## src/rtl/vga_timing_rx.sv

```systemverilog
// rtl/vga_timing_rx.sv - VGA sync receiver: recovers x/y position and locks onto HS/VS timing
//
// Purpose: measures the incoming HS/VS period, tracks the recovered pixel
// position and declares lock after LOCK_FRAMES consecutive good frames.
//
// Ports:
//   clk       pixel clock
//   reset     asynchronous active-high reset
//   hs_n      horizontal sync input, active low
//   vs_n      vertical sync input, active low
//   x, y      recovered column / line (source position of the previous cycle)
//   active    locked and inside the visible area
//   locked    timing lock indicator
//   sync_err  one-cycle pulse when tracking or lock is lost
//   h_total   last measured HS-to-HS period in clocks
//   v_total   last measured number of HS falls between VS falls
module vga_timing_rx #(
    parameter int H_ACTIVE    = 640,
    parameter int H_FP        = 16,
    parameter int H_SYNC      = 96,
    parameter int H_BP        = 48,
    parameter int V_ACTIVE    = 480,
    parameter int V_FP        = 10,
    parameter int V_SYNC      = 2,
    parameter int V_BP        = 33,
    parameter int LOCK_FRAMES = 2
) (
    input  logic       clk,
    input  logic       reset,
    input  logic       hs_n,
    input  logic       vs_n,
    output logic [9:0] x,
    output logic [9:0] y,
    output logic       active,
    output logic       locked,
    output logic       sync_err,
    output logic [9:0] h_total,
    output logic [9:0] v_total
);

    localparam int H_TOTAL = H_ACTIVE + H_FP + H_SYNC + H_BP;
    localparam int H_SS    = H_ACTIVE + H_FP;
    localparam int V_TOTAL = V_ACTIVE + V_FP + V_SYNC + V_BP;
    localparam int V_SS    = V_ACTIVE + V_FP;
    localparam logic [7:0] LOCK_N = 8'(LOCK_FRAMES);

    typedef enum logic [1:0] {
        SEARCH,
        TRACK,
        LOCKED
    } state_t;

    state_t      state_q, state_d;
    logic        hs_q, vs_q;
    logic [9:0]  x_q, x_d, y_q, y_d;
    logic [9:0]  hcnt_q, hcnt_d, vcnt_q, vcnt_d;
    logic [9:0]  h_total_q, h_total_d, v_total_q, v_total_d;
    logic [7:0]  good_cnt_q, good_cnt_d;
    logic        h_valid_q, h_valid_d;
    logic        frame_bad_q, frame_bad_d;
    logic        active_q, active_d;
    logic        locked_q, locked_d;
    logic        sync_err_q, sync_err_d;

    logic        hs_fall, vs_fall;
    logic [10:0] hcnt_inc;
    logic        h_bad, timeout, h_err, frame_good, to_search;

    assign hs_fall  = ~hs_n & hs_q;
    assign vs_fall  = ~vs_n & vs_q;
    assign hcnt_inc = {1'b0, hcnt_q} + 11'd1;

    // The first HS fall after (re)entering SEARCH only starts a measurement.
    assign h_bad      = hs_fall & h_valid_q & (hcnt_inc != 11'(H_TOTAL));
    // Fires once, on the cycle hcnt steps onto its saturation value.
    assign timeout    = ~hs_fall & (hcnt_q == 10'd1022);
    assign h_err      = h_bad | timeout;
    assign frame_good = (vcnt_q == 10'(V_TOTAL)) & ~frame_bad_q & ~h_err;

    // Position and measurement counters
    always_comb begin
        x_d       = x_q;
        y_d       = y_q;
        hcnt_d    = hcnt_q;
        vcnt_d    = vcnt_q;
        h_total_d = h_total_q;
        v_total_d = v_total_q;

        if (vs_fall) begin
            x_d = 10'd0;
            y_d = 10'(V_SS);
        end else if (hs_fall) begin
            x_d = 10'(H_SS);
        end else if (x_q >= 10'(H_TOTAL - 1)) begin
            x_d = 10'd0;
            y_d = (y_q >= 10'(V_TOTAL - 1)) ? 10'd0 : y_q + 10'd1;
        end else begin
            x_d = x_q + 10'd1;
        end

        if (hs_fall) begin
            hcnt_d    = 10'd0;
            h_total_d = hcnt_inc[9:0];
        end else if (hcnt_q != 10'd1023) begin
            hcnt_d = hcnt_q + 10'd1;
        end

        if (vs_fall) begin
            vcnt_d    = 10'd0;
            v_total_d = vcnt_q;
        end else if (hs_fall && vcnt_q != 10'd1023) begin
            vcnt_d = vcnt_q + 10'd1;
        end
    end

    // Lock state machine
    always_comb begin
        state_d    = state_q;
        good_cnt_d = good_cnt_q;
        case (state_q)
            SEARCH: begin
                if (vs_fall) begin
                    state_d    = TRACK;
                    good_cnt_d = 8'd0;
                end
            end
            TRACK: begin
                if (h_err || (vs_fall && !frame_good)) begin
                    state_d = SEARCH;
                end else if (vs_fall) begin
                    good_cnt_d = good_cnt_q + 8'd1;
                    if (good_cnt_q + 8'd1 >= LOCK_N) begin
                        state_d = LOCKED;
                    end
                end
            end
            LOCKED: begin
                if (h_err || (vs_fall && !frame_good)) begin
                    state_d = SEARCH;
                end
            end
            default: state_d = SEARCH;
        endcase
    end

    always_comb begin
        to_search   = (state_q != SEARCH) && (state_d == SEARCH);
        h_valid_d   = to_search ? 1'b0 : (h_valid_q | hs_fall);
        frame_bad_d = vs_fall ? 1'b0 : (frame_bad_q | h_err);
        sync_err_d  = to_search;
        locked_d    = (state_d == LOCKED);
        active_d    = (state_d == LOCKED) && (x_d < 10'(H_ACTIVE)) && (y_d < 10'(V_ACTIVE));
    end

    always_ff @(posedge clk or posedge reset) begin
        if (reset) begin
            state_q     <= SEARCH;
            hs_q        <= 1'b1;
            vs_q        <= 1'b1;
            x_q         <= 10'd0;
            y_q         <= 10'd0;
            hcnt_q      <= 10'd0;
            vcnt_q      <= 10'd0;
            h_total_q   <= 10'd0;
            v_total_q   <= 10'd0;
            good_cnt_q  <= 8'd0;
            h_valid_q   <= 1'b0;
            frame_bad_q <= 1'b0;
            active_q    <= 1'b0;
            locked_q    <= 1'b0;
            sync_err_q  <= 1'b0;
        end else begin
            state_q     <= state_d;
            hs_q        <= hs_n;
            vs_q        <= vs_n;
            x_q         <= x_d;
            y_q         <= y_d;
            hcnt_q      <= hcnt_d;
            vcnt_q      <= vcnt_d;
            h_total_q   <= h_total_d;
            v_total_q   <= v_total_d;
            good_cnt_q  <= good_cnt_d;
            h_valid_q   <= h_valid_d;
            frame_bad_q <= frame_bad_d;
            active_q    <= active_d;
            locked_q    <= locked_d;
            sync_err_q  <= sync_err_d;
        end
    end

    assign x        = x_q;
    assign y        = y_q;
    assign active   = active_q;
    assign locked   = locked_q;
    assign sync_err = sync_err_q;
    assign h_total  = h_total_q;
    assign v_total  = v_total_q;

endmodule

```

## config.mk

```make
export PLATFORM = asap7
export DESIGN_NAME = vga_timing_rx
export DESIGN_NICKNAME = d
export VERILOG_FILES = /design/src/rtl/vga_timing_rx.sv
export SDC_FILE = /design/constraint.sdc
export NUM_CORES = 1
export LEC_CHECK = 0
export BUFFER_PORTS_ARGS = -buffer_cell BUFx2_ASAP7_75t_R
export CORE_MARGIN = 1
export CORE_UTILIZATION = 45
export CORNER = TC
export DETAILED_ROUTE_END_ITERATION = 8
export PLACE_DENSITY_LB_ADDON = 0.1
export SLEW_MARGIN = 20
export SYNTH_ARGS = -nofsm -noshare
export SYNTH_HDL_FRONTEND = slang
export SYNTH_SLANG_ARGS = --single-unit
```

## constraint.sdc

```tcl
# times in ps, capacitances in fF
create_clock -name clk -period 400 [get_ports clk]
set_clock_uncertainty 15 [all_clocks]
set_input_delay 40 -clock clk [delete_from_list [all_inputs] [get_ports clk]]
set_output_delay 40 -clock clk [all_outputs]
set_load 3 [all_outputs]
```

==> flow_summary_export.csv, run 1 <==
group,metric,value,unit
outcome,status,"finished, final reports clean",
yosys,yosysSeqAreaShare,49.1,%
worst_setup_path,r2r_start,"hcnt_q[3]$_DFFE_PP0P_",
timing,rsz0062_at_grt,"no",
yosys,synth_compound_area_share,17.1,%
finish,nets,543,
global_routing,gr-usage-m3,14.9,%
worst_setup_path,worstPathMaxFanout,13,
placement,port_buffers,46,
yosys,synthCells,406,
yosys,synth_fa_ha_area_share,0.223,%
worst_setup_path,r2r-end,"good_cnt_q[3]$_DFFE_PP0P_",
timing,relSlewSlack,68.3,%
yosys,synth_comb_area_leader,"simple AND/OR/NAND/NOR gates",
cts,htree_levels,3,
yosys,synth_top_area_share,49.1,%
yosys,synthArstFlopShare,100,%
timing,setup_ws,27.5,ps
detailed_routing,ant_nets,0,
timing,hold_slack,13.0,ps
timing,fmax,2680,MHz
detailed_routing,post_drt_wl_per_cell,1.71,um
worst_setup_path,critical_path_class,"reg2reg",
cts,worstSkewPairLatency,63,ps
yosys,post_synth.cell_area_avg,0.145,um2
worst_setup_path,cp_slowest_stage_delay,72,ps
detailed_routing,routed_wl,1.07,mm
power,powerDensity,7370,mW/mm2
power,p_leak,49.5,nW
timing,maxSlewViolCount,0,
detailed_routing,drt_iter0_markers,62,
timing,fin_crit_sh,93.1,%
worst_setup_path,worstSetupEndpointType,"register",
cts,cts_resized,0,
power,vdd_drop_max,0.00242,V
global_routing,grt_pass1_vias,3786,
yosys,synth_warnings,1,
detailed_routing,viasPerCell,6.42,
worst_setup_path,worst_r2r_path_depth,6,
timing,hold_viol,0,
floorplanning,core-area,129,um2
worst_setup_path,arrival,404,ps
floorplanning,die_x,13.4,um
detailed_routing,wl_m2,440,um
cts,clock_path_buffers,2,
global_routing,gr-usage-m2,17.9,%
worst_setup_path,crit_end,"good_cnt_q[3]$_DFFE_PP0P_",
timing,fin_crit,373,ps
worst_setup_path,crit_path_top_delay_cell,"DFFASRHQNx1",
timing,tns,0,ps
timing,tightest_slew,101,ps
global_routing,grt_pass1_wl,1.79,mm
finish,antenna_cells,0,
worst_setup_path,cp.required,431,ps
global_routing,use_m4,2.22,%
cts,cts_setup_buffers,0,
placement,gp_congestion,0.521,
floorplanning,fp.dieArea,180,um2
cts,path_clk_slew,23,ps
yosys,ys_seq_elements,76,
yosys,yosysMostFrequentCell,"DFFASRHQNx1",
placement,hpwl,764,um
global_routing,grt.busiest_layer,"M2",
floorplanning,start_util,45.4,%
cts,cts.sinks,76,
floorplanning,die_h,13.4,um
global_routing,grtUsageTotal,7.70,%
yosys,synth_area,58.7,um2
power,totalPowerFinal,0.512,mW
detailed_routing,drc,0,
global_routing,overflow,0,
worst_hold_path,hp-class,"in2async",
yosys,synthSimpleGateAreaFrac,21.9,%
worst_setup_path,cp-start-kind,"register",
yosys,synth_area_leaders,"DFFASRHQNx1 49%, INVx1 5.1%, OA21x2 4.7%",
detailed_routing,wl_m3,529,um
worst_setup_path,cp_common_cell,"OR5x1",
detailed_routing,drtPass1Iterations,3,
yosys,synthTopCellsByCount,"76 x DFFASRHQNx1, 68 x INVx1, 31 x AO21x1",
floorplanning,pin_count,47,
cts,cts_tree,"built",
floorplanning,rows,42,
timing,setup_violations,0,
global_routing,grt_max_degree,30,
worst_setup_path,cp-startpoint,"hcnt_q[3]$_DFFE_PP0P_",
yosys,synth.distinct_cells,39,
finish,syn2layout_area_growth,18.2,%
detailed_routing,vias,4026,
yosys,synth_ff_type,"DFFASRHQNx1",
worst_setup_path,r2r_slack,27,ps
yosys,synth-xor-area-share,4.40,%
worst_setup_path,crit_chain,"OR5x1 -> OR5x1 -> NAND3x1 -> AO33x2 -> AND5x1 -> OR3x1",
yosys,yosys.area.top_type,"DFFASRHQNx1",
placement,place_worst_setup_slack,34.7,ps
flow_run,max_cap_viol_count,0,
finish,drive_gt1_share,31.9,%
detailed_routing,wl_m4,70,um
cts,cts_buffers,9,
cts,clockRootBuffer,"BUFx4",
==> cell type report <==
type	count	area (um2)
clock buffer	14	1.52
clock inverter	1	0.0729
fill	705	59.8
inverter	68	2.99
multi-input combinational	246	25.6
sequential	76	28.8
tap	84	2.45
tie	76	3.32
timing repair buffer	62	4.64
==> cells by family (layout without fill, tap and decap cells) <==
logic type | after synthesis | count (layout)
buffers and inverters | 83 | 145
flip-flops | 76 | 76
AND/OR/NAND/NOR | 137 | 137
AO/OA/AOI/OAI | 92 | 92
adder cells (fa/ha/maj) | 1 | 1
other | 1 | 76
XOR/XNOR | 16 | 16
==> sequential cells by signal, summed over array words and instances, names as in the netlist <==
name / flops
x: 10
hs_q: 1
sync_err: 1
h_valid_q: 1
y: 10
frame_bad_q: 1
locked: 1
h_total: 10
active: 1
state_q: 1
vs_q: 1
good_cnt_q: 8
vcnt_q: 10
hcnt_q: 10
v_total: 10
==> critical path, delay by kind of cell, from the launching register on <==
kind	cells	cell delay, ps
AO/OA/AOI/OAI	1	63
flip-flops	1	72
AND/OR/NAND/NOR	5	202
==> through the flow <==
stage / area (um2) / utilization (%) / instances
final: 69.4 / 53.7 / 627
after global routing: 69.4 / 53.7 / 627
after CTS: 69.4 / 53.7 / 627
after detailed placement: 67.2 / 52.0 / 604
after global placement: 67.2 / 52.0 / 604
after floorplan: 62.0 / - / 481
==> placed cells by master (no fill, tap or decap), types with 2 or more instances in the layout <==
cell | Yosys | layout
AO221x1 | 3 | 3
AND2x2 | 26 | 26
AND4x1 | 8 | 8
DFFASRHQNx1 | 76 | 76
XNOR2x2 | 6 | 6
AO21x1 | 31 | 31
BUFx3 | 2 | 8
OR2x2 | 12 | 12
OR3x1 | 11 | 11
OA21x2 | 27 | 27
OA211x2 | 6 | 6
XOR2x2 | 9 | 9
AOI21x1 | 3 | 3
BUFx2 | 11 | 57
BUFx4 | 0 | 9
OAI22x1 | 3 | 3
AND5x1 | 2 | 2
NOR2x1 | 19 | 19
INVx1 | 68 | 67
AND3x1 | 17 | 17
OR4x1 | 8 | 8
TIEHIx1 | 1 | 76
AOI211x1 | 2 | 2
OR5x1 | 9 | 9
NAND2x1 | 19 | 19
OAI21x1 | 12 | 12
==> how the worst min path moves through the flow <==
stage / end / slack [ps] / depth (start not counted)
floorplan: hs_q$_DFF_PP1_ / 15 / 0
global placement: vs_q$_DFF_PP1_ / 35 / 1
detailed placement: vs_q$_DFF_PP1_ / 34 / 1
CTS: vs_q$_DFF_PP1_ / 13 / 4
global route: vs_q$_DFF_PP1_ / 11 / 4
finish: h_total[0]$_DFFE_PP0P_ / 13 / 4
==> power breakdown <==
part / internal, mW / total, mW / switching, mW
sequential: 0.195 / 0.218 / 0.0230
combinational: 0.0698 / 0.153 / 0.0828
clock: 0.0674 / 0.141 / 0.0737
==> repair_timing <==
item	in CTS	in global routing
setup endpoints to repair	0	0
endpoints found under the hold margin	24	0
hold buffers	8	0
==> routing by layer <==
metal | vias to the layer above | part of all wire, %
M1 | 1541 | -
M3 | 167 | 49
M6 | 0 | 0
M4 | 33 | 6.5
M2 | 2285 | 41
M5 | 0 | 2.9
M7 | - | 0
Note: power is estimated with default switching activity, not from simulation.
==> run 2: changes to the inputs <==
--- a/config.mk
+++ b/config.mk
@@ -5,11 +5,13 @@
 export SDC_FILE = /design/constraint.sdc
 export NUM_CORES = 1
 export LEC_CHECK = 0
-export BUFFER_PORTS_ARGS = -buffer_cell BUFx2_ASAP7_75t_R
+export ABC_AREA = 1
+export BUFFER_PORTS_ARGS = -buffer_cell BUFx4_ASAP7_75t_R
 export CORE_MARGIN = 1
 export CORE_UTILIZATION = 45
 export CORNER = TC
 export DETAILED_ROUTE_END_ITERATION = 8
+export MAX_ROUTING_LAYER = M5
 export PLACE_DENSITY_LB_ADDON = 0.1
 export SLEW_MARGIN = 20
 export SYNTH_ARGS = -nofsm -noshare
==> run 2 against run 1 <==
Compared with the run above: count of clock-buffer cells in the layout increased by 1; maximum frequency increased by 7.8%; cell count increased by 12%; routed wire length increased by 6.4%; via count increased by 4.4%; power increased by 6.7%; first-iteration DRC count increased by 47%; worst setup slack improved by 27 ps; non-clock buffer count unchanged; critical path type unchanged; largest cell class is now multi-input combinational cells.
==> flow_summary_export.csv, run 2 <==
group,metric,value,unit
outcome,status,"finished, final reports clean",
timing,hold_slack,13.7,ps
finish,nFillCells,793,
timing,fin_crit_sh,86.4,%
cts,htree_levels,3,
cts,path_clk_slew,22,ps
yosys,synthArstFlopShare,100,%
cts,cts_tree,"built",
timing,rsz0062_at_grt,"no",
power,p_leak,57.9,nW
yosys,synth_top_area_share,44.3,%
detailed_routing,drt_iter0_markers,91,
placement,hpwl,865,um
finish,fin_cells,702,
worst_setup_path,critPathBufInv,1,
floorplanning,fp.dieArea,196,um2
detailed_routing,post_drt_wl_per_cell,1.63,um
global_routing,grt_pass1_vias,4089,
finish,drive_gt1_share,22.3,%
yosys,synth.distinct_cells,31,
floorplanning,die_x,14.0,um
timing,setup_violations,0,
global_routing,grtUsageTotal,9.97,%
global_routing,overflow,0,
detailed_routing,viasPerCell,5.99,
floorplanning,start_util,45.6,%
placement,placed_area,75.7,um2
detailed_routing,ant_nets,0,
timing,relSlewSlack,56.0,%
yosys,synthCells,471,
placement,place_worst_setup_slack,52.7,ps
yosys,yosys.area.top_type,"DFFASRHQNx1",
finish,mostFrequentLayoutCells,"80 x INVx1, 76 x DFFASRHQNx1, 76 x TIEHIx1",
timing,tns,0,ps
floorplanning,rows,44,
yosys,synth_ff_type,"DFFASRHQNx1",
finish,ff_latch_area,28.8,um2
worst_hold_path,hp-class,"in2async",
worst_setup_path,critPathTopFamily,"simple AND/OR/NAND/NOR gates",
worst_setup_path,cp.required,433,ps
timing,tightest_slew,141,ps
worst_setup_path,arrival,379,ps
yosys,ys_seq_elements,76,
timing,setup_ws,54.6,ps
cts,cts.sinks,76,
worst_setup_path,worstPathMaxFanout,4,
placement,gp_congestion,0.546,
global_routing,grt_pass1_wl,1.92,mm
detailed_routing,wl_m4,77,um
cts,worstSkewPairLatency,64,ps
worst_setup_path,cp-start-kind,"register",
finish,nets,614,
timing,maxSlewViolCount,0,
worst_setup_path,cp_common_cell,"NOR2x1",
worst_setup_path,crit_chain,"INVx2 -> AND3x2 -> NAND2x1 -> NOR2x1 -> NAND2x1 -> NOR2x1 -> NAND2x2 -> NOR2x2 -> AOI21x1 -> NOR2x1 -> NOR2x1",
worst_setup_path,cp-startpoint,"vcnt_q[0]$_DFFE_PP0P_",
detailed_routing,wl_m2,483,um
yosys,yosysMostFrequentCell,"INVx1",
detailed_routing,drtPass1Iterations,3,
detailed_routing,drc,0,
finish,final_area,78.1,um2
timing,hold_viol,0,
cts,clockRootBuffer,"BUFx4",
detailed_routing,vias,4202,
finish,fin_util,54.8,%
yosys,synth_warnings,1,
finish,syn2layout_area_growth,20.1,%
timing,fin_crit,345,ps
finish,multiInputGateArea,31.7,um2
worst_setup_path,crit_path_top_delay_cell,"DFFASRHQNx1",
yosys,synth_area,65.0,um2
cts,cts_buffers,9,
floorplanning,die_h,14.0,um
worst_setup_path,cp_slowest_stage_delay,77,ps
cts,clock_path_buffers,2,
floorplanning,core-area,142,um2
yosys,synth_area_leaders,"DFFASRHQNx1 44%, NOR2x1 8.6%, NAND2x1 7.0%",
worst_setup_path,r2r_start,"vcnt_q[0]$_DFFE_PP0P_",
finish,final_common_cell,"INVx1",
detailed_routing,routed_wl,1.14,mm
yosys,synthTopCellsByCount,"81 x INVx1, 76 x DFFASRHQNx1, 64 x NOR2x1",
floorplanning,pin_count,47,
power,totalPowerFinal,0.546,mW
placement,placed_cells,680,
timing,fmax,2890,MHz
placement,port_buffers,46,
yosys,post_synth.cell_area_avg,0.138,um2
yosys,yosysSeqAreaShare,44.3,%
worst_setup_path,critical_path_class,"reg2reg",
cts,cts_setup_buffers,0,
finish,antenna_cells,0,
detailed_routing,wl_m3,548,um
power,vdd_drop_max,0.00192,V
global_routing,grt_max_degree,47,
power,powerDensity,6990,mW/mm2
flow_run,max_cap_viol_count,0,
worst_setup_path,worstSetupEndpointType,"register",
==> run 2: changes by cell type after synthesis, sizes merged, moves of 10 or more <==
| cell | before | now |
|---|---|---|
| OR2 | 12 | 1 |
| NAND2 | 20 | 57 |
| OA21 | 27 | 4 |
| OAI21 | 12 | 35 |
| NAND3 | 1 | 11 |
| INV | 68 | 85 |
| AOI21 | 3 | 18 |
| NOR2 | 20 | 67 |
==> run 2: worst paths after layout <==
kind,to,slack (ps),cells past startpoint
hold reg to reg,frame_bad_q$_DFF_PP0_,46,1
setup reg to reg,vcnt_q[0]$_DFFE_PP0P_,55,11
setup / recovery,vcnt_q[0]$_DFFE_PP0P_,55,11
hold / removal,sync_err$_DFF_PP0_,14,3
min in group clk,hs_q$_DFF_PP1_,20,4
max in group asynchronous,vcnt_q[1]$_DFFE_PP0P_,254,4
==> run 2: repair_timing <==
item | in CTS | in global routing
setup endpoints to repair | 0 | 0
resized for setup | 0 | 0
endpoints found under the hold margin | 30 | 2
hold buffers | 5 | 2
==> run 2: cell families (layout without fill, tap and decap cells) <==
kind of cell	Yosys count	in the layout	share of synthesized area, %
AND/OR/NAND/NOR	180	180	27.4
AO/OA/AOI/OAI	99	99	16.3
buffers and inverters	94	162	6.82
flip-flops	76	76	44.3
XOR/XNOR	20	20	4.94
adder cells (fa/ha/maj)	1	1	0.202
other	1	76	0.0673
==> run 2: routing by layer <==
metal  track usage [%]  share of wire, %  vias up
M7                   -                 0        -
M6                   -                 0        0
M5                2.40               2.8        0
M4                2.50               6.7       39
M3                14.8                48      148
M2                17.8                42     2342
M1                   -                 -     1673
==> run 2: worst min-delay path: cells and delay by family <==
family	cells	cell delay (ps)
buffers and inverters	3	93
==> run 2: area by class of cell <==
class | count | area share, %
Clock buffer | 15 | 2.33
Inverter | 85 | 4.86
Multi-Input combinational cell | 300 | 40.6
Sequential cell | 76 | 36.9
Tap cell | 88 | 3.29
Tie cell | 76 | 4.26
Timing Repair Buffer | 62 | 7.75
==> run 2: power breakdown <==
group / total (mW) / internal, mW / switching [mW]
registers: 0.215 / 0.189 / 0.0262
clock network: 0.156 / 0.0827 / 0.0734
logic: 0.175 / 0.0756 / 0.0992
==> run 3: changes to the inputs <==
==> constraint.sdc (replaced) <==
# times in ps, capacitances in fF
create_clock -name clk -period 440 [get_ports clk]
set_clock_uncertainty 15 [all_clocks]
set_input_delay 44 -clock clk [delete_from_list [all_inputs] [get_ports clk]]
set_output_delay 44 -clock clk [all_outputs]
set_load 3 [all_outputs]
==> run 3 against run 2 <==
Compared with the run above: clock power fell by 8%; core utilization decreased by 0.31 points; via count is 1.3% higher; cell count decreased by 0.71%; worst setup slack better by 30 ps; critical endpoint unchanged; sequential cell count unchanged; non-clock buffer count down 6; highest routed layer unchanged; maximum frequency is 2.9% lower; power fell by 9.3%; global-route usage is essentially flat; sequential share of layout area increased by 0.21 points; combinational power fell by 11%.
==> flow_summary_export.csv, run 3 (synthesized netlist as in run 2, its figures left out) <==
group,metric,value,unit
floorplanning,start_util,45.6,%
power,p_sw,0.182,mW
cts,worstSkewPairLatency,64,ps
power,switching_share,36.7,%
finish,mostFrequentLayoutCells,"80 x INVx1, 76 x DFFASRHQNx1, 76 x TIEHIx1",
worst_setup_path,cp_slowest_stage_delay,76,ps
timing,tns,0,ps
finish,nets,608,
finish,syn2layout_area_growth,19.5,%
cts,path_clk_slew,22,ps
cts,clock_path_buffers,2,
global_routing,grt_max_degree,43,
detailed_routing,vias,4255,
cts,cts_setup_buffers,0,
timing,relSlewSlack,49.3,%
worst_setup_path,cp_common_cell,"NOR2x1",
global_routing,grt_pass1_wl,1.94,mm
power,powerDensity,6380,mW/mm2
power,totalPowerFinal,0.495,mW
cts,cts.sinks,76,
power,p_leak,57.3,nW
finish,multiInputGateArea,31.7,um2
power,p_comb_share,31.4,%
timing,setup_violations,0,
placement,hpwl,875,um
timing,fmax,2810,MHz
flow_run,max_cap_viol_count,0,
cts,clockRootBuffer,"BUFx4",
global_routing,grtUsageTotal,9.95,%
floorplanning,die_h,14.0,um
detailed_routing,post_drt_wl_per_cell,1.66,um
detailed_routing,routed_wl,1.16,mm
power,p_int,0.314,mW
floorplanning,die_x,14.0,um
power,seqPwrFrac,39.8,%
worst_setup_path,critical_path_class,"reg2reg",
detailed_routing,drc,0,
worst_setup_path,worstSetupEndpointType,"register",
placement,port_buffers,46,
floorplanning,core-area,142,um2
detailed_routing,viasPerCell,6.10,
worst_setup_path,crit_path_top_delay_cell,"DFFASRHQNx1",
detailed_routing,drtPass1Iterations,3,
global_routing,overflow,0,
detailed_routing,drt_iter0_markers,79,
finish,antenna_cells,0,
worst_setup_path,worstPathMaxFanout,4,
worst_setup_path,crit_chain,"INVx2 -> AND3x2 -> NAND2x1 -> NOR2x1 -> NAND2x1 -> NOR2x1 -> NAND2x2 -> NOR2x2 -> AOI21x1 -> NOR2x1 -> NOR2x1",
finish,final_area,77.6,um2
outcome,status,"finished, final reports clean",
finish,fin_util,54.5,%
worst_setup_path,worst_r2r_path_depth,11,
placement,placed_area,75.5,um2
global_routing,grt_pass1_vias,4082,
floorplanning,rows,44,
cts,htree_levels,3,
power,vdd_drop_max,0.00194,V
finish,nFillCells,801,
cts,cts_tree,"built",
worst_hold_path,hp-class,"in2async",
timing,fin_crit,356,ps
timing,maxSlewViolCount,0,
timing,tightest_slew,162,ps
floorplanning,pin_count,47,
worst_setup_path,cp.required,473,ps
finish,drive_gt1_share,21.7,%
timing,rsz0062_at_grt,"no",
timing,hold_viol,0,
finish,ff_latch_area,28.8,um2
power,power.share.clock,28.8,%
detailed_routing,ant_nets,0,
worst_setup_path,arrival,389,ps
worst_setup_path,cp-start-kind,"register",
placement,gp_congestion,0.573,
finish,final_common_cell,"INVx1",
floorplanning,fp.dieArea,196,um2
cts,cts_buffers,9,
timing,fin_crit_sh,80.8,%
run 3: power groups by stage:
stage,combinational (mW),sequential [mW],clock (mW)
5_1_grt,0.164,0.199,0.152
3_5_place_dp,0.156,0.202,0
2_1_floorplan,0.123,0.199,0
6_report,0.155,0.197,0.143
4_1_cts,0.156,0.198,0.145
3_3_place_gp,0.154,0.201,0
run 3: area by class of cell:
| cell class | count | area share [%] |
|---|---|---|
| tap | 88 | 3.31 |
| tie | 76 | 4.28 |
| multi-input combinational | 300 | 40.8 |
| timing repair buffer | 56 | 7.18 |
| inverter | 85 | 4.88 |
| sequential | 76 | 37.1 |
| clock buffer | 16 | 2.40 |
run 3: critical path, delay by kind of cell, from the launching register on:
family	cells	cell delay (ps)
simple gates	9	195
flops	1	76
compound gates	1	29
buf+inv	1	21
run 3: timing repair:
item | in CTS | in global routing
endpoints found under the hold margin | 2 | 0
hold buffers | 4 | 0
gates resized for setup | 0 | 0
run 3: stage by stage:
stage,worst slack [ps],instances,hold slack [ps]
detailed placement,81.5,677,42.6
finish,84.3,697,5.52
floorplan,88.7,546,18.6
CTS,83.4,697,4.35
global placement,82.5,677,42.5
global route,65.1,697,2.27
run 3: metal layers:
layer	wire length, um	track usage (%)
M3	564	14.8
M2	483	18.2
M6	0	-
M4	71	1.99
M5	35	2.53
M7	0	-
run 3: worst paths after layout:
| path | start | slack (ps) | to |
|---|---|---|---|
| max | vcnt_q[0]$_DFFE_PP0P_ | 84 | vcnt_q[0]$_DFFE_PP0P_ |
| min | reset | 6 | good_cnt_q[4]$_DFFE_PP0P_ |
| max reg2reg | vcnt_q[0]$_DFFE_PP0P_ | 84 | vcnt_q[0]$_DFFE_PP0P_ |
| min reg2reg | frame_bad_q$_DFF_PP0_ | 46 | frame_bad_q$_DFF_PP0_ |
| max in group asynchronous | reset | 294 | y[1]$_DFFE_PP0P_ |
| min in group clk | vs_n | 7 | vs_q$_DFF_PP1_ |
